**src/rtl/flappy_pixel_compositor.sv**
```systemverilog
// Composites score overlay, bird sprite and pipe layers into 8-bit VGA colour.
// Latency: 2 pix_en-qualified clocks for colour and syncs; hit updates at each frame start.
// Backpressure: none; pix_en low freezes every register and suppresses frame_done.
module flappy_pixel_compositor #(
  parameter int NUM_PIPES = 5,
  parameter int COORD_W = 10,
  parameter int SPR_W = 20,
  parameter int SPR_H = 20,
  parameter logic [SPR_W*SPR_H-1:0] SPR_MASK = '1,
  parameter int FLASH_FRAMES = 8
) (
  input  logic                           clk,
  input  logic                           reset,
  input  logic                           pix_en,
  input  logic [COORD_W-1:0]             CounterX,
  input  logic [COORD_W-1:0]             CounterY,
  input  logic                           inDisplayArea,
  input  logic                           h_sync_in,
  input  logic                           v_sync_in,
  input  logic [NUM_PIPES*COORD_W-1:0]   pipe_x_l,
  input  logic [NUM_PIPES*COORD_W-1:0]   pipe_x_r,
  input  logic [NUM_PIPES*COORD_W-1:0]   pipe_y_top,
  input  logic [NUM_PIPES*COORD_W-1:0]   pipe_y_bot,
  input  logic [COORD_W-1:0]             bird_x_l,
  input  logic [COORD_W-1:0]             bird_y_t,
  input  logic                           lose,
  input  logic [3:0]                     score,
  output logic [2:0]                     vga_r,
  output logic [2:0]                     vga_g,
  output logic [1:0]                     vga_b,
  output logic                           vga_h_sync,
  output logic                           vga_v_sync,
  output logic                           hit,
  output logic                           frame_done
);

  localparam int FCW = (FLASH_FRAMES > 1) ? $clog2(FLASH_FRAMES) : 1;
  localparam logic [FCW-1:0] FLASH_LAST = FCW'(FLASH_FRAMES - 1);

  // Score box edges
  localparam logic [COORD_W-1:0] C5   = COORD_W'(5);
  localparam logic [COORD_W-1:0] C10  = COORD_W'(10);
  localparam logic [COORD_W-1:0] C55  = COORD_W'(55);
  localparam logic [COORD_W-1:0] C60  = COORD_W'(60);
  localparam logic [COORD_W-1:0] C105 = COORD_W'(105);
  localparam logic [COORD_W-1:0] C110 = COORD_W'(110);

  logic                   pipe_px, bird_px, ovl_px;
  logic                   frame_start;
  logic [COORD_W:0]       dx, dy;
  int                     col, row;
  logic [SPR_W*SPR_H-1:0] mask_sh;
  logic [6:0]             segs;   // {a,b,c,d,e,f,g}: top, r-up, r-lo, bottom, l-lo, l-up, mid
  logic                   x_lft, x_rgt, x_all, y_up, y_lo, y_top, y_mid, y_bot;

  logic       s1_ovl, s1_bird, s1_pipe, s1_de, s1_hs, s1_vs, s1_fs;
  logic       s1_overlap;
  logic       acc;
  logic       flash;
  logic [FCW-1:0] flash_cnt;

  assign frame_start = pix_en && (CounterX == '0) && (CounterY == '0);

  // Pipe layer: OR of every channel's column minus its gap
  always_comb begin
    pipe_px = 1'b0;
    for (int i = 0; i < NUM_PIPES; i++) begin
      if (CounterX >= pipe_x_l[i*COORD_W +: COORD_W] &&
          CounterX <= pipe_x_r[i*COORD_W +: COORD_W] &&
          (CounterY <= pipe_y_top[i*COORD_W +: COORD_W] ||
           CounterY >= pipe_y_bot[i*COORD_W +: COORD_W]))
        pipe_px = 1'b1;
    end
  end

  // Bird layer: one extra bit on the offsets so left/above of the sprite shows as negative
  always_comb begin
    dx      = {1'b0, CounterX} - {1'b0, bird_x_l};
    dy      = {1'b0, CounterY} - {1'b0, bird_y_t};
    col     = int'(dx);
    row     = int'(dy);
    mask_sh = SPR_MASK >> (row * SPR_W + col);
    bird_px = 1'b0;
    if (!dx[COORD_W] && !dy[COORD_W] && col < SPR_W && row < SPR_H)
      bird_px = mask_sh[0];
  end

  // Score overlay: seven-segment glyph lookup, blank for 10-15
  always_comb begin
    case (score)
      4'd0:    segs = 7'b1111110;
      4'd1:    segs = 7'b0110000;
      4'd2:    segs = 7'b1101101;
      4'd3:    segs = 7'b1111001;
      4'd4:    segs = 7'b0110011;
      4'd5:    segs = 7'b1011011;
      4'd6:    segs = 7'b1011111;
      4'd7:    segs = 7'b1110000;
      4'd8:    segs = 7'b1111111;
      4'd9:    segs = 7'b1111011;
      default: segs = 7'b0000000;
    endcase
    x_lft  = (CounterX >= C5)   && (CounterX <= C10);
    x_rgt  = (CounterX >= C55)  && (CounterX <= C60);
    x_all  = (CounterX >= C5)   && (CounterX <= C60);
    y_up   = (CounterY >= C5)   && (CounterY <= C55);
    y_lo   = (CounterY >= C55)  && (CounterY <= C105);
    y_top  = (CounterY >= C5)   && (CounterY <= C10);
    y_mid  = (CounterY >= C55)  && (CounterY <= C60);
    y_bot  = (CounterY >= C105) && (CounterY <= C110);
    ovl_px = (segs[6] && x_all && y_top) ||
             (segs[5] && x_rgt && y_up)  ||
             (segs[4] && x_rgt && y_lo)  ||
             (segs[3] && x_all && y_bot) ||
             (segs[2] && x_lft && y_lo)  ||
             (segs[1] && x_lft && y_up)  ||
             (segs[0] && x_all && y_mid);
  end

  // Stage 1: capture layer flags, display qualifier, syncs and frame-start marker
  always_ff @(posedge clk or posedge reset) begin
    if (reset) begin
      s1_ovl  <= 1'b0;
      s1_bird <= 1'b0;
      s1_pipe <= 1'b0;
      s1_de   <= 1'b0;
      s1_fs   <= 1'b0;
      s1_hs   <= 1'b1;
      s1_vs   <= 1'b1;
    end else if (pix_en) begin
      s1_ovl  <= ovl_px;
      s1_bird <= bird_px;
      s1_pipe <= pipe_px;
      s1_de   <= inDisplayArea;
      s1_fs   <= frame_start;
      s1_hs   <= h_sync_in;
      s1_vs   <= v_sync_in;
    end
  end

  // Stage 2: priority colour mux, blanked outside the display area
  always_ff @(posedge clk or posedge reset) begin
    if (reset) begin
      vga_r      <= 3'd0;
      vga_g      <= 3'd0;
      vga_b      <= 2'd0;
      vga_h_sync <= 1'b1;
      vga_v_sync <= 1'b1;
    end else if (pix_en) begin
      vga_h_sync <= s1_hs;
      vga_v_sync <= s1_vs;
      if (!s1_de) begin
        vga_r <= 3'd0; vga_g <= 3'd0; vga_b <= 2'd0;
      end else if (s1_ovl) begin
        vga_r <= 3'd7; vga_g <= 3'd7; vga_b <= 2'd3;
      end else if (s1_bird) begin
        vga_r <= 3'd7; vga_g <= 3'd0; vga_b <= 2'd0;
      end else if (s1_pipe) begin
        vga_r <= 3'd0; vga_g <= 3'd7; vga_b <= 2'd0;
      end else begin
        vga_r <= 3'd0; vga_g <= 3'd0; vga_b <= flash ? 2'd3 : 2'd0;
      end
    end
  end

  // Background flash while lost; cleared on the next clock once lose drops
  always_ff @(posedge clk or posedge reset) begin
    if (reset) begin
      flash     <= 1'b0;
      flash_cnt <= '0;
    end else if (!lose) begin
      flash     <= 1'b0;
      flash_cnt <= '0;
    end else if (frame_start) begin
      if (flash_cnt == FLASH_LAST) begin
        flash_cnt <= '0;
        flash     <= ~flash;
      end else begin
        flash_cnt <= flash_cnt + 1'b1;
      end
    end
  end

  // The frame-start pixel is credited to the closing frame directly from stage 0,
  // so its stage-1 copy is kept out of the new frame's accumulator.
  assign s1_overlap = s1_bird && s1_pipe && s1_de && !s1_fs;

  // Collision accumulator: close the frame into hit and pulse frame_done at frame start
  always_ff @(posedge clk or posedge reset) begin
    if (reset) begin
      acc        <= 1'b0;
      hit        <= 1'b0;
      frame_done <= 1'b0;
    end else begin
      frame_done <= 1'b0;
      if (frame_start) begin
        hit        <= acc || s1_overlap || (bird_px && pipe_px && inDisplayArea);
        acc        <= 1'b0;
        frame_done <= 1'b1;
      end else if (pix_en) begin
        acc <= acc || s1_overlap;
      end
    end
  end

endmodule

```
**config.mk**
```make
export PLATFORM = asap7
export DESIGN_NAME = flappy_pixel_compositor
export DESIGN_NICKNAME = d
export VERILOG_FILES = /design/src/rtl/flappy_pixel_compositor.sv
export SDC_FILE = /design/constraint.sdc
export NUM_CORES = 1
export LEC_CHECK = 0
export ABC_CLOCK_PERIOD_IN_PS = 285
export BUFFER_PORTS_ARGS = -buffer_cell BUFx2_ASAP7_75t_R
export CORE_MARGIN = 2
export CORE_UTILIZATION = 45
export CORNER = BC
export CTS_CLUSTER_SIZE = 8
export DETAILED_ROUTE_END_ITERATION = 6
export PLACE_DENSITY = 0.73
export SLEW_MARGIN = 10
export SYNTH_ARGS = -nofsm -noshare
export SYNTH_HDL_FRONTEND = slang
export SYNTH_SLANG_ARGS = --single-unit
```
**constraint.sdc**
```tcl
# times in ps, capacitances in fF
create_clock -name clk -period 285 [get_ports clk]
set_input_delay 28.5 -clock clk [delete_from_list [all_inputs] [get_ports clk]]
set_output_delay 28.5 -clock clk [all_outputs]
set_load 0.5 [all_outputs]
```
**asap7_excerpts/config.mk**
```make
# Excerpt of asap7/config.mk
# A value set with ?= is a default, which the design's own settings replace.
export DONT_USE_CELLS          = *x1p*_ASAP7* *xp*_ASAP7*
export DONT_USE_CELLS          += SDF* ICG*
export MIN_ROUTING_LAYER       ?= M2
export MIN_CLK_ROUTING_LAYER   ?= M4
export MAX_ROUTING_LAYER       ?= M7
```
**asap7_excerpts/tech.lef**
```lef
# Excerpt of asap7/lef/asap7_tech_1x_201209.lef
LAYER M2
  TYPE ROUTING ;
  DIRECTION HORIZONTAL ;
  WIDTH 0.018 ;
  PITCH 0.045 0.036 ;
END M2
LAYER M3
  TYPE ROUTING ;
  DIRECTION VERTICAL ;
  PITCH 0.036 ;
  WIDTH 0.018 ;
END M3
LAYER M4
  TYPE ROUTING ;
  DIRECTION HORIZONTAL ;
  PITCH 0.048 ;
  WIDTH 0.024 ;
END M4
LAYER M5
  TYPE ROUTING ;
  DIRECTION VERTICAL ;
  PITCH 0.048 ;
  WIDTH 0.024 ;
END M5
LAYER M6
  TYPE ROUTING ;
  DIRECTION HORIZONTAL ;
  PITCH 0.064 ;
  WIDTH 0.032 ;
END M6
LAYER M7
  TYPE ROUTING ;
  DIRECTION VERTICAL ;
  PITCH 0.064 ;
  WIDTH 0.032 ;
  TYPE ROUTING ;
  DIRECTION VERTICAL ;
END M7
# Excerpt of asap7/lef/asap7sc7p5t_28_R_1x_220121a.lef
SITE asap7sc7p5t
  CLASS CORE ;
  SIZE 0.054 BY 0.270 ;
END asap7sc7p5t
```
**asap7_excerpts/setRC.tcl**
```tcl
# Excerpt of asap7/setRC.tcl
# Resistance in kohm and capacitance in fF, per um of wire. Final timing uses extracted values instead.
set_layer_rc -layer M2 -resistance 4.62311E-02 -capacitance 1.84542E-01
set_layer_rc -layer M3 -resistance 3.63251E-02 -capacitance 1.53955E-01
set_layer_rc -layer M4 -resistance 2.03083E-02 -capacitance 1.89434E-01
set_layer_rc -layer M5 -resistance 1.93005E-02 -capacitance 1.71593E-01
set_layer_rc -layer M6 -resistance 1.18619E-02 -capacitance 1.76146E-01
set_layer_rc -layer M7 -resistance 1.25311E-02 -capacitance 1.47030E-01
set_wire_rc -signal -resistance 3.23151E-02 -capacitance 1.73323E-01
set_wire_rc -clock -resistance 5.13971E-02 -capacitance 1.44549E-01
```
**asap7_excerpts/cells.lib**
```liberty
/* An excerpt, not the whole library; the values are those that the flow read. It holds, for a
   selection of cell families, the type with the most total area after synthesis (run 1). Some cells
   of the worst setup path after layout (run 1) are included. Some of that path's arcs have their
   delay table, with only the index points near the path's slews and loads. Of an arc's conditions,
   only those that set its delay on the path are kept. Units and nominal conditions, the same in
   each file, are given once. Everything else is left out. */
/* asap7/lib/NLDM/asap7sc7p5t_OA_RVT_FF_nldm_211120.lib.gz */
library (asap7sc7p5t_OA_RVT_FF_nldm_211120) {
  delay_model : table_lookup;
  capacitive_load_unit (1,ff);
  leakage_power_unit : "1pW";
  time_unit : "1ps";
  voltage_unit : "1V";
  nom_temperature : 0;
  nom_voltage : 0.77;
  operating_conditions (PVT_0P77V_0C) {
    process : 1;
    temperature : 0;
    voltage : 0.77;
  }
  lu_table_template (delay_template_7x7_x1) {
    variable_1 : input_net_transition;
    variable_2 : total_output_net_capacitance;
  }
  cell (OA22x2_ASAP7_75t_R) {
    area : 0.1458;
    pin (Y) {
      direction : output;
      function : "(A1 * B1) + (A1 * B2) + (A2 * B1) + (A2 * B2)";
      timing () {
        related_pin : "A2";
        timing_sense : positive_unate;
        timing_type : combinational;
        when : "(!A1 * B1 * !B2)";
        cell_rise (delay_template_7x7_x1) {
          index_1 ("5, 10, 20");
          index_2 ("1.44, 2.88, 5.76");
          values ( \
            "16.1405, 18.6907, 23.0654", \
            "17.6166, 20.1215, 24.5014", \
            "20.3759, 22.914, 27.243" \
          );
        }
      }
    }
    pin (A1) {
      direction : input;
      capacitance : 0.610814;
      rise_capacitance : 0.603169;
      fall_capacitance : 0.610814;
    }
    pin (A2) {
      direction : input;
      capacitance : 0.649591;
      rise_capacitance : 0.649288;
      fall_capacitance : 0.649591;
    }
    pin (B1) {
      direction : input;
      capacitance : 0.563203;
      rise_capacitance : 0.563203;
      fall_capacitance : 0.562858;
    }
    pin (B2) {
      direction : input;
      capacitance : 0.618206;
      rise_capacitance : 0.618206;
      fall_capacitance : 0.611621;
    }
  }
}
/* asap7/lib/NLDM/asap7sc7p5t_SIMPLE_RVT_FF_nldm_211120.lib.gz */
library (asap7sc7p5t_SIMPLE_RVT_FF_nldm_250407) {
  lu_table_template (delay_template_7x7) {
    variable_1 : input_net_transition;
    variable_2 : total_output_net_capacitance;
  }
  cell (AND4x2_ASAP7_75t_R) {
    area : 0.11664;
    pin (Y) {
      direction : output;
      function : "(A * B * C * D)";
      timing () {
        related_pin : "D";
        timing_sense : positive_unate;
        timing_type : combinational;
        cell_rise (delay_template_7x7) {
          index_1 ("10, 20");
          index_2 ("1.44, 2.88, 5.76");
          values ( \
            "26.9154, 30.1883, 35.5136", \
            "27.9629, 31.232, 36.5554" \
          );
        }
      }
    }
    pin (A) {
      direction : input;
      capacitance : 0.656848;
      rise_capacitance : 0.655768;
      fall_capacitance : 0.656848;
    }
    pin (B) {
      direction : input;
      capacitance : 0.613642;
      rise_capacitance : 0.613642;
      fall_capacitance : 0.602716;
    }
    pin (C) {
      direction : input;
      capacitance : 0.611367;
      rise_capacitance : 0.611367;
      fall_capacitance : 0.600087;
    }
    pin (D) {
      direction : input;
      capacitance : 0.629098;
      rise_capacitance : 0.629098;
      fall_capacitance : 0.616871;
    }
  }
  cell (MAJx2_ASAP7_75t_R) {
    area : 0.13122;
    cell_leakage_power : 132.383;
    leakage_power () {
      value : 132.383;
    }
    pin (Y) {
      direction : output;
      function : "(A * B) + (A * C) + (B * C)";
    }
    pin (A) {
      direction : input;
      capacitance : 0.660089;
      rise_capacitance : 0.660089;
      fall_capacitance : 0.659783;
    }
    pin (B) {
      direction : input;
      capacitance : 1.2507;
      rise_capacitance : 1.23965;
      fall_capacitance : 1.2507;
    }
    pin (C) {
      direction : input;
      capacitance : 1.07706;
      rise_capacitance : 1.07451;
      fall_capacitance : 1.07706;
    }
  }
  cell (NAND3x1_ASAP7_75t_R) {
    area : 0.16038;
    pin (Y) {
      direction : output;
      function : "(!A) + (!B) + (!C)";
      timing () {
        related_pin : "C";
        timing_sense : negative_unate;
        timing_type : combinational;
        cell_fall (delay_template_7x7) {
          index_1 ("10, 20");
          index_2 ("0.72, 1.44, 2.88");
          values ( \
            "7.61609, 9.1449, 12.0275", \
            "8.58917, 10.2471, 13.3538" \
          );
        }
      }
    }
    pin (A) {
      direction : input;
      capacitance : 1.42068;
      rise_capacitance : 1.41627;
      fall_capacitance : 1.42068;
    }
    pin (B) {
      direction : input;
      capacitance : 1.38196;
      rise_capacitance : 1.38196;
      fall_capacitance : 1.33708;
    }
    pin (C) {
      direction : input;
      capacitance : 1.33341;
      rise_capacitance : 1.33341;
      fall_capacitance : 1.28371;
    }
  }
  cell (XNOR2x2_ASAP7_75t_R) {
    area : 0.16038;
    cell_leakage_power : 154.365;
    leakage_power () {
      value : 154.365;
    }
    pin (Y) {
      direction : output;
      function : "(A * B) + (!A * !B)";
      timing () {
        related_pin : "A";
        timing_sense : non_unate;
        timing_type : combinational;
        cell_rise (delay_template_7x7) {
          index_1 ("10, 20");
          index_2 ("1.44, 2.88, 5.76");
          values ( \
            "21.8907, 24.1635, 28.2302", \
            "23.9129, 26.1828, 30.26" \
          );
        }
      }
    }
    pin (A) {
      direction : input;
      capacitance : 1.08224;
      rise_capacitance : 1.07583;
      fall_capacitance : 1.08224;
    }
    pin (B) {
      direction : input;
      capacitance : 1.01434;
      rise_capacitance : 1.01434;
      fall_capacitance : 0.918217;
    }
  }
}
/* asap7/lib/NLDM/asap7sc7p5t_SEQ_RVT_FF_nldm_220123.lib */
library (asap7sc7p5t_SEQ_RVT_FF_nldm_220123) {
  cell (DFFASRHQNx1_ASAP7_75t_R) {
    area : 0.37908;
    leakage_power () {
      value : 190.671;
    }
    pin (QN) {
      direction : output;
      function : "IQN";
    }
    pin (CLK) {
      direction : input;
      capacitance : 0.503152;
      rise_capacitance : 0.503152;
      fall_capacitance : 0.502958;
    }
    pin (D) {
      direction : input;
      capacitance : 0.623429;
      rise_capacitance : 0.623429;
      fall_capacitance : 0.620511;
    }
    pin (RESETN) {
      direction : input;
      capacitance : 0.802909;
      rise_capacitance : 0.802909;
      fall_capacitance : 0.800303;
    }
    pin (SETN) {
      direction : input;
      capacitance : 1.16446;
      rise_capacitance : 1.16211;
      fall_capacitance : 1.16446;
    }
    ff (IQN,IQNN) {
      clear : "!SETN";
      clocked_on : "CLK";
      next_state : "!D";
      preset : "!RESETN";
    }
  }
}
```
# Word level (Yosys, flattened, before mapping)
# Memories as Yosys holds them, arrays and structs flattened.
# Cells that the tools add are included.
# Widths: inputs -> output; s select.
# totals
regBits	24
latchBits	0
ram_bits	0
romBits	112
inputBits	251
out_inout_bits	12
word_cells	151
mem_count	1
# op_classes
add_sub_neg	4
mul	1
n_div	0
n_lt_le_gt_ge	34
eq_ne	3
shifts	1
n_mux	27
bitwise_logic	1
n_reduce_logical	62
# mem_list
name	depth	width	read_ports	rd_ports_with_merged_regs	write_ports	line_no	text
(name not given)	16	7	1	0	0	90	case (score)
# ops
cell	count
$shr 400x17->1 const A	1
$ge 10x10->1	10
$le 10x10->1	10
$logic_and 1x1->1	42
$le 10x6->1 const B	3
$mux 3	10
$lt 11x5->1 const B	2
$sub 10x10->11	2
$ge 10x3->1 const B	2
$ge 10x6->1 const B	2
$le 10x4->1 const B	2
$le 10x7->1 const B	2
$logic_not 10->1	2
$add 16x11->17	1
$mul 11x3->14 const B	1
$logic_or 1x1->1	13
$mux 1	12
$ge 10x7->1 const B	1
$mux 2	5
$ne 2x1->1 const B	2
$add 3x1->3 const B	1
$eq 3x3->1 const B	1
$logic_not 1->1	3
$reduce_and 2->1	1
other kinds (2)	2

# Logic depth before layout (Yosys ltp)
# Gate-level depths: netlist (run 1).
# depth
ltp_word	11
mapped_depth	14
mapped_depth_nobuf	11

# Least setup slack after synthesis (run 1)
# OpenSTA, ideal clock, no wires.
# synth_timing
path_type	in2reg
start	in CounterY[0]
end	reg hit
setup_time_ps	15.4
arrival_time_ps	254.8
required_ps	269.6
setup_slack_ps	14.8
cell_stages	12
n_path_buf	1
path_cell_list	BUFx6f -> INVx2 -> AO21x1 -> OA211x2 -> AO21x1 -> XNOR2x2 -> OA22x2 -> AND5x1 -> AND5x1 -> AND4x2 -> NAND3x1 -> AOI22x1
# synth_via
elab_chain_cells	11
elab_cells_between_ends	40
classes_between	2 x add/sub; 1 x mul; 11 x order compare; 1 x shift; 6 x mux; 19 x reduce/logical
# synth_lines
item	line_no	text
start, declared	16	input logic [COORD_W-1:0] CounterY,
branches (longest 11 deep; another with $add 16x11->17)	-	
end signal, assigned	197	hit <= acc || s1_overlap || (bird_px && pipe_px && inDisplayArea);
end, declared	33	output logic hit,
# Parallel ways; which one is timed is not known.
# A chain may end at the register's enable or synchronous reset.

# Worst setup path in the final report (run 1)
# layout_timing
start	in bird_y_t[2]
end	reg hit
# layout_via
elab_chain_cells	9
elab_cells_between_ends	13
classes_between	2 x add/sub; 1 x mul; 1 x order compare; 1 x shift; 1 x mux; 7 x reduce/logical
# layout_lines
item	line_no	text
start, declared	25	input logic [COORD_W-1:0] bird_y_t,
$sub 10x10->11 *	79	dy = {1'b0, CounterY} - {1'b0, bird_y_t};
branches (longest 4 deep; another with $add 16x11->17)	-	
$mux 1 *	84	if (!dx[COORD_W] && !dy[COORD_W] && col < SPR_W && row < SPR_H)
$logic_and 1x1->1 * (2 in series)	197	
$logic_or 1x1->1 *	197	
# Every way passes the cells marked *.

# The excerpt's cells in the synthesized netlist (run 1)
# synth_cells_by_type
cell_type	count	area_um2
MAJx2	93	12.203
XNOR2x2	63	10.104
DFFASRHQNx1	19	7.203
OA22x2	12	1.750
NAND3x1	3	0.481
AND4x2	1	0.117
types not in the excerpt (40)	715	70.553
all cells	906	102.410

# Slew, load and delay along the final worst setup path (run 1)
# With extracted wires. A load is pins plus wire; the timer also models wire resistance, so a delay can differ from the table's value at that load.
# layout_launch
path_type	in2reg
port_arrival_ps	28.5
# layout_arcs
cell_type	arc	edges	input_wire_delay_ps	in_slew_ps	output_load_fF	arc_delay_ps	t_out_ps
BUFx2	A->Y	rise->rise	0.1	0.2	3.31	14.2	42.8
INVx1	A->Y	rise->fall	0.1	13.1	1.99	10.0	52.8
OA211x2	B->Y	fall->fall	0.1	13.1	0.80	26.8	79.8
AO21x2	B->Y	fall->fall	0.1	9.5	5.08	24.5	104.3
OR2x2	B->Y	fall->fall	0.7	18.2	2.19	21.4	126.4
XNOR2x2	A->Y	fall->rise	0.1	10.1	0.71	20.7	147.3
OA22x2	A2->Y	rise->rise	0.1	7.1	0.79	15.6	162.9
AND5x1	B->Y	rise->rise	0.1	6.7	0.60	26.6	189.6
AND5x1	B->Y	rise->rise	0.0	11.5	0.71	27.8	217.4
AND4x2	D->Y	rise->rise	0.0	12.1	2.71	29.8	247.2
NAND3x1	C->Y	rise->fall	0.5	16.3	1.22	9.3	257.1
AOI22x1	B1->Y	fall->rise	0.1	12.5	1.01	11.8	269.0
# layout_capture
arrival_time_ps	269.2
required_ps	309.8
setup_slack_ps	40.7

==> impl_metrics.toml, run 1 <==
[hold_path]
hold_class = "in -> reg"

[setup_path]
worstPathCellList = "BUFx2 -> INVx1 -> OA211x2 -> AO21x2 -> OR2x2 -> XNOR2x2 -> OA22x2 -> AND5x1 -> AND5x1 -> AND4x2 -> NAND3x1 -> AOI22x1"
end_kind = "register"
worstPathMaxFanout = 6
crit_top_cell = "AND5x1"
cp_data_arrival_time_ps = 269
crit_type = "in -> reg"
required_ps = 310
cpLargestDelayFamily = "simple AND/OR/NAND/NOR gates"
slowest_delay_ps = 30
critPathBufInv = 2
start_kind = "primary input"
critPathSlowestCell = "AND4x2"

[place]
placed_cell_area_um2 = 126
gp_congestion = 0.596
dp_hpwl_um = 2790
numPortBuffers = 262
place_ws_ps = 0.958

[synthesis]
yosys_warnings = 1
synthMostInstantiatedCell = "INVx1"
synth_top_area_cell = "MAJx2"
async_flop_share = 1.00
avgSynthCellArea_um2 = 0.113
synthFlopType = "DFFASRHQNx1"
yosysSeqAreaShare = 0.0703
synth.distinct_cells = 46
netlist_area_um2 = 102
ys_ff_latch = 19
synth_area_leaders = "MAJx2 (12%), XNOR2x2 (9.9%), DFFASRHQNx1 (7.0%)"
synthCells = 906
netlist.area_leader.share = 0.119
netlist_top_cells_count = "INVx1 (112), MAJx2 (93), XNOR2x2 (63)"

[layout]
layout-drive-gt1-share = 0.614
seq_area_um2 = 7.20
largest_reg_flops = 3
areaGrowthSynthToFinish_pct = 23.7
diodes = 0
nNetsFinal = 1439
regMostFlops = "flash_cnt"
fillers = 1315
multiInputGateArea_um2 = 83.7
design_area_um2 = 127

[timing]
max_freq_ghz = 4.09
period_needed_ps = 244
setup-violations-final = 0
rsz0062_at_grt = "no"
final_hold_viol_count = 0
skew_ps = 1.43
worstMarginPinSlew_ps = 125
tns_ps = 0
finalHoldWorstSlack_ps = 2.30
slew_headroom = 0.609
worst_slack_ps = 40.7
slew_violations = 0
period_share = 0.857

[floorplanning]
die_w_um = 19.1
dieArea_um2 = 364
core_um2 = 223
rows = 55
pin_count = 263
die-height_um = 19.1
start_util = 0.459

[run_status]
status = "completed"

[routing]
dr.pass1.iters = 4
wl_per_cell_um = 2.44
vias = 9722
wirelength_m2_um = 1010
drt-initial-drc-count = 226
drtAntennaViolNets = 0
dr_wl_m3_um = 1360
m4_length_um = 368
routed_wirelength_um = 3160
drc_errors = 0
viasPerCell = 7.50

[pwr]
leakagePower_uw = 0.0844
vdd_ir_drop_max_v = 0.00210
total_power_uw = 772
pwr_density_cell_mw_per_mm2 = 6090

[clocking]
cts_max_path_buffers = 2
insertion_delay_ps = 38
numCtsBuffers = 3
cts_resized = 0
cts.clk_slew.worst_paths_ps = 16
postCtsSetupBuffers = 0
cts_hold_buffers = 0
cts-root-buf = "BUFx4"
htree_levels = 1
clkSinkCount = 19
cts_tree = "built"

[global_route]
grt_first_pass_wirelength_um = 4700
grt_overflow_total = 0
grtUsageTotal = 0.0990
grt_max_degree = 23
grt_pass1_vias = 9109

[flow_run]
max-cap-violations = 0
## kinds of logic (layout without fill, tap and decap cells)
family	Yosys count	after routing	share of synthesized area
compound gates	257	257	0.313
simple gates	239	239	0.217
buf+inv	190	453	0.112
xor+xnor	107	107	0.168
fa+ha+maj	93	93	0.119
flops	19	19	0.0703
other cells	1	19	0.000427
## cell usage in the layout, fill, tap and decap left out, types with 24 or more instances in the layout
cell and count:
INVx1 112, AO221x1 26, BUFx3 47, XNOR2x2 63
AO21x1 47, XOR2x2 43, NAND2x1 36, OR3x1 24
OR2x2 30, OA211x2 35, BUFx2 263, OA21x2 50
AND2x2 37, NOR2x1 32, MAJx2 93, OR4x1 27
## final timing paths
| check | slack, ps | cells after the start | endpoint | from |
|---|---|---|---|---|
| min in group asynchronous | 17 | 2 | flash_cnt[2]$_DFFE_PP0P_ | reset |
| setup / recovery | 41 | 12 | hit$_DFFE_PP0P_ | bird_y_t[2] |
| hold reg to reg | 39 | 1 | vga_b[0]$_DFFE_PP0P_ | vga_b[0]$_DFFE_PP0P_ |
| setup reg to reg | 146 | 3 | flash_cnt[2]$_DFFE_PP0P_ | flash_cnt[0]$_DFFE_PP0P_ |
| max in group asynchronous | 220 | 2 | vga_h_sync$_DFFE_PP1P_ | reset |
| hold / removal | 2 | 2 | flash$_DFFE_PP0P_ | lose |
## layer usage
layer / part of all wire / GRT usage
M5: 0.13 / 0.0732
M2: 0.32 / 0.191
M6: 0 / 0
M7: 0.0022 / 0.00187
M4: 0.12 / 0.0389
M3: 0.43 / 0.185
## final cells by class
| class | instances | area share |
|---|---|---|
| Tap cell | 110 | 0.0253 |
| Clock buffer | 4 | 0.00299 |
| Sequential cell | 19 | 0.0569 |
| Inverter | 123 | 0.0447 |
| Multi-Input combinational cell | 696 | 0.661 |
| Tie cell | 19 | 0.00656 |
| Timing Repair Buffer | 326 | 0.203 |
## stage by stage
step / utilization / std cells
after floorplan: - / 924
after detailed placement: 0.566 / 1293
after global routing: 0.568 / 1297
final: 0.568 / 1297
after CTS: 0.568 / 1297
after global placement: 0.566 / 1293
## report_power, final
part           switching [uW]  internal (uW)  leakage (uW)
sequential               5.61           80.5       0.00215
combinational             265            360        0.0819
clock                    30.9           29.8      0.000272
total                     301            471        0.0844
Note: power is estimated with default switching activity, not from simulation.
==> inputs of run 2 (changes only) <==
--- a/config.mk
+++ b/config.mk
@@ -12,6 +12,7 @@
 export CORNER = BC
 export CTS_CLUSTER_SIZE = 8
 export DETAILED_ROUTE_END_ITERATION = 6
+export GPL_TIMING_DRIVEN = 0
 export PLACE_DENSITY = 0.73
 export SLEW_MARGIN = 10
 export SYNTH_ARGS = -nofsm -noshare
==> run 2 against run 1 <==
Clock skew is 0.83 ps higher; critical path depth is 1 lower; die area unchanged; global-route usage is 0.43 points higher; total power rose by 1.4%; clock power grew 33%; highest routed layer unchanged; combinational power fell by 1%.
==> impl_metrics.toml, run 2 (synthesis gave the netlist of run 1 again) <==
[run_status]
status = "completed"

[clocking]
clkSinkCount = 19
postCtsSetupBuffers = 0
cts_tree = "built"
htree_levels = 1
numCtsBuffers = 3
cts_max_path_buffers = 2
cts_resized = 0
insertion_delay_ps = 39
cts_hold_buffers = 0
cts.clk_slew.worst_paths_ps = 17
cts-root-buf = "BUFx4"

[pwr]
pwr_density_cell_mw_per_mm2 = 6270
leakagePower_uw = 0.0825
vdd_ir_drop_max_v = 0.00343

[routing]
drc_errors = 0
routed_wirelength_um = 3290
drtAntennaViolNets = 0
wl_per_cell_um = 2.57
viasPerCell = 7.48
vias = 9592
dr.pass1.iters = 4
drt-initial-drc-count = 218

[layout]
regMostFlops = "flash_cnt"
instances_no_fill = 1282
largest_reg_flops = 3
layout-drive-gt1-share = 0.609
final_common_cell = "BUFx2"
diodes = 0
nNetsFinal = 1424
layout_common_cells = "BUFx2 (287), INVx1 (112), MAJx2 (93)"
design_area_um2 = 125
areaGrowthSynthToFinish_pct = 21.8
fillers = 1342

[floorplanning]
start_util = 0.459
rows = 55
die-height_um = 19.1
die_w_um = 19.1
pin_count = 263
core_um2 = 223
dieArea_um2 = 364

[place]
place_ws_ps = -10.2
dp_hpwl_um = 2850
gp_congestion = 0.594
dp.cells = 1278
numPortBuffers = 244
placed_cell_area_um2 = 124

[setup_path]
cpLargestDelayFamily = "simple AND/OR/NAND/NOR gates"
crit_cells = 11
critPathSlowestCell = "OR5x1"
timing.rr.start = "flash_cnt[0]$_DFFE_PP0P_"
cp_data_arrival_time_ps = 282
cp-startpoint = "CounterY[4]"
required_ps = 310
r2r-end = "flash_cnt[2]$_DFFE_PP0P_"
crit_top_cell = "BUFx2"
endpoint = "s1_ovl$_DFFE_PP0P_"
r2r_slack_ps = 148
critPathBufInv = 3
worstPathMaxFanout = 10
crit_type = "in -> reg"
end_kind = "register"
reg2reg_depth = 3
worstPathCellList = "BUFx2 -> BUFx2 -> BUFx2 -> OR4x1 -> OR5x1 -> AO21x1 -> OA21x2 -> OR4x1 -> OA21x2 -> OA211x2 -> AOI21x1"
start_kind = "primary input"
slowest_delay_ps = 34

[timing]
final_hold_viol_count = 0
period_share = 0.901
worst_slack_ps = 28.2
skew_ps = 2.27
slew_violations = 0
period_needed_ps = 257
finalHoldWorstSlack_ps = 1.36
setup-violations-final = 0
slew_headroom = 0.612
max_freq_ghz = 3.89
rsz0062_at_grt = "no"
worstMarginPinSlew_ps = 124

[global_route]
grt_overflow_total = 0
grt_pass1_vias = 9045
grtUsageTotal = 0.103
grt_max_degree = 20
grt_first_pass_wirelength_um = 4840

[flow_run]
max-cap-violations = 0

[hold_path]
hold_class = "in -> reg"
## run 2: cell types whose count changed in the layout (fill, tap and decap cells not counted)
cell    change
BUFx12      +1
BUFx2      +24
BUFx3      -35
BUFx4f      +4
BUFx6f      -9
## run 2: worst reg2reg max path: cells and delay by family (launching register included)
kind | cells | stage delay (ps)
xor+xnor | 1 | 28
simple gates | 2 | 47
flops | 1 | 51
## run 2: layout make-up
class                           count  area (um^2)  share of cell area
Inverter                          123         5.66              0.0454
Buffer                             67         5.82              0.0466
Sequential cell                    19         7.20              0.0577
Clock buffer                        4        0.539             0.00432
Tap cell                          110         3.21              0.0257
Multi-Input combinational cell    696         83.7               0.671
Tie cell                           19        0.831             0.00666
Timing Repair Buffer              244         17.8               0.143
## run 2: power by group
| part | internal, uW | leakage, uW | switching [uW] |
|---|---|---|---|
| clock | 48.8 | 0.000457 | 32.2 |
| combinational | 351 | 0.0799 | 265 |
| sequential | 80.4 | 0.00215 | 5.52 |
## run 2: per-layer routing
metal,up-vias,wire length [um],global-route usage
M1,3741,-,-
M2,4985,1110,0.205
M3,632,1380,0.189
M4,230,350,0.0388
M5,2,438,0.0771
M6,2,0,0
M7,-,7,0.00187
## run 2: through the flow
stage	utilization	setup TNS [ps]	total power [uW]
3_3_place_gp	0.557	-20.7	697
5_1_grt	0.560	0	809
4_1_cts	0.560	0	782
3_5_place_dp	0.557	-26.3	701
6_report	0.560	0	783
2_1_floorplan	-	0	550
## run 2: worst min path at each step
stage / start / endpoint / slack (ps) / cells past startpoint
2_1_floorplan: lose / flash$_DFFE_PP0P_ / 27 / 1
3_3_place_gp: hit$_DFFE_PP0P_ / hit$_DFFE_PP0P_ / 39 / 1
3_5_place_dp: hit$_DFFE_PP0P_ / hit$_DFFE_PP0P_ / 39 / 1
4_1_cts: lose / flash_cnt[1]$_DFFE_PP0P_ / 1 / 2
5_1_grt: lose / flash_cnt[1]$_DFFE_PP0P_ / 0.5 / 2
6_report: lose / flash_cnt[1]$_DFFE_PP0P_ / 1 / 2
==> inputs of run 3 (changes only) <==
--- a/config.mk
+++ b/config.mk
@@ -14,6 +14,7 @@
 export DETAILED_ROUTE_END_ITERATION = 6
 export GPL_TIMING_DRIVEN = 0
 export PLACE_DENSITY = 0.73
+export RECOVER_POWER = 100
 export SLEW_MARGIN = 10
 export SYNTH_ARGS = -nofsm -noshare
 export SYNTH_HDL_FRONTEND = slang
==> run 3 against run 2 <==
Routed wire length stayed put; critical path type unchanged; clock power barely moved; critical path depth unchanged; utilization about the same; sequential power hardly changed.
==> impl_metrics.toml, run 3 (synthesis gave the netlist of run 1 again) <==
[flow_run]
max-cap-violations = 0

[layout]
design_area_um2 = 125
final_common_cell = "BUFx2"
diodes = 0
areaGrowthSynthToFinish_pct = 21.8
layout_common_cells = "BUFx2 (287), INVx1 (112), MAJx2 (93)"
largest_reg_flops = 3
fillers = 1343
multiInputGateArea_um2 = 83.7
seq_area_um2 = 7.20
layout-drive-gt1-share = 0.608
nNetsFinal = 1424
regMostFlops = "flash_cnt"

[setup_path]
crit_type = "in -> reg"
r2r_slack_ps = 148
required_ps = 310
timing.rr.start = "flash_cnt[0]$_DFFE_PP0P_"
reg2reg_depth = 3
worstPathMaxFanout = 10
start_kind = "primary input"
cp_data_arrival_time_ps = 282
end_kind = "register"
r2r-end = "flash_cnt[2]$_DFFE_PP0P_"

[routing]
drtAntennaViolNets = 0
dr_wl_m3_um = 1380
drt-initial-drc-count = 218
drc_errors = 0
wl_per_cell_um = 2.57
viasPerCell = 7.48
vias = 9590
dr.pass1.iters = 4
routed_wirelength_um = 3290
m4_length_um = 350
wirelength_m2_um = 1110

[global_route]
grt_overflow_total = 0
grtUsageTotal = 0.103
grt_max_degree = 20
grt_first_pass_wirelength_um = 4840
grt_pass1_vias = 9045

[place]
placed_cell_area_um2 = 124
place_ws_ps = -10.2
dp_hpwl_um = 2850
numPortBuffers = 244
gp_congestion = 0.594

[timing]
skew_ps = 2.27
period_needed_ps = 257
slew_headroom = 0.612
tns_ps = 0
period_share = 0.901
worstMarginPinSlew_ps = 124
max_freq_ghz = 3.89
rsz0062_at_grt = "no"
worst_slack_ps = 28.2
slew_violations = 0
setup-violations-final = 0
final_hold_viol_count = 0

[clocking]
cts.clk_slew.worst_paths_ps = 17
postCtsSetupBuffers = 0
cts_tree = "built"
cts_resized = 0
numCtsBuffers = 3
cts_hold_buffers = 0
clkSinkCount = 19
cts-root-buf = "BUFx4"
cts_max_path_buffers = 2
insertion_delay_ps = 39
htree_levels = 1

[pwr]
switching_power_uw = 302
pwr-share-comb = 0.787
seq_power_share = 0.110
p_sw_frac = 0.387
p_clk_frac = 0.104
pwr_density_cell_mw_per_mm2 = 6270
vdd_ir_drop_max_v = 0.00343
internal_power_uw = 480
leakagePower_uw = 0.0825
total_power_uw = 782

[hold_path]
holdPathStages = 2
hold_class = "in -> reg"
hold-path-endpoint = "flash_cnt[1]$_DFFE_PP0P_"
hold_start = "lose"

[run_status]
status = "completed"

[floorplanning]
rows = 55
die-height_um = 19.1
pin_count = 263
die_w_um = 19.1
core_um2 = 223
dieArea_um2 = 364
start_util = 0.459
## run 3: metrics by stage
stage	hold slack, ps	utilization	cells
after floorplan	27.3	-	924
after global placement	38.6	0.557	1278
after detailed placement	38.9	0.557	1278
after CTS	1.32	0.560	1282
after global routing	0.534	0.559	1282
final	1.36	0.559	1282
## run 3: area by class of cell
cell class | count | share of cell area
timing repair buffer | 244 | 0.143
buffer | 67 | 0.0466
multi-input combinational | 696 | 0.671
tap | 110 | 0.0257
tie | 19 | 0.00666
sequential | 19 | 0.0578
clock buffer | 4 | 0.00433
inverter | 123 | 0.0454
## run 3: critical path, cell delays in order
cell	delay (ps)
BUFx2	17
BUFx2	30
BUFx2	33
OR4x1	31
OR5x1	34
AO21x1	18
OA21x2	14
OR4x1	25
OA21x2	13
OA211x2	22
AOI21x1	9
## run 3: per-layer routing
layer,part of all wire,vias to the layer above,global-route usage
M6,0,2,0
M3,0.42,630,0.189
M4,0.11,230,0.0388
M1,-,3741,-
M2,0.34,4985,0.205
M5,0.13,2,0.0771
M7,0.0021,-,0.00187
## run 3: power groups by stage
stage,Clock [uW],Combinational (uW),Sequential (uW)
2_1_floorplan,0,462,87.3
3_3_place_gp,0,609,87.9
3_5_place_dp,0,613,88.0
4_1_cts,81.4,615,86.0
5_1_grt,84.6,638,86.2
6_report,81.1,615,86.0
## run 3: worst max path at each step
stage                           start                  to
after floorplan           CounterY[0]     hit$_DFFE_PP0P_
after global placement    CounterX[1]     hit$_DFFE_PP0P_
after detailed placement  CounterX[1]     hit$_DFFE_PP0P_
after CTS                 CounterX[1]     hit$_DFFE_PP0P_
after global routing      CounterX[1]     hit$_DFFE_PP0P_
final                     CounterY[4]  s1_ovl$_DFFE_PP0P_
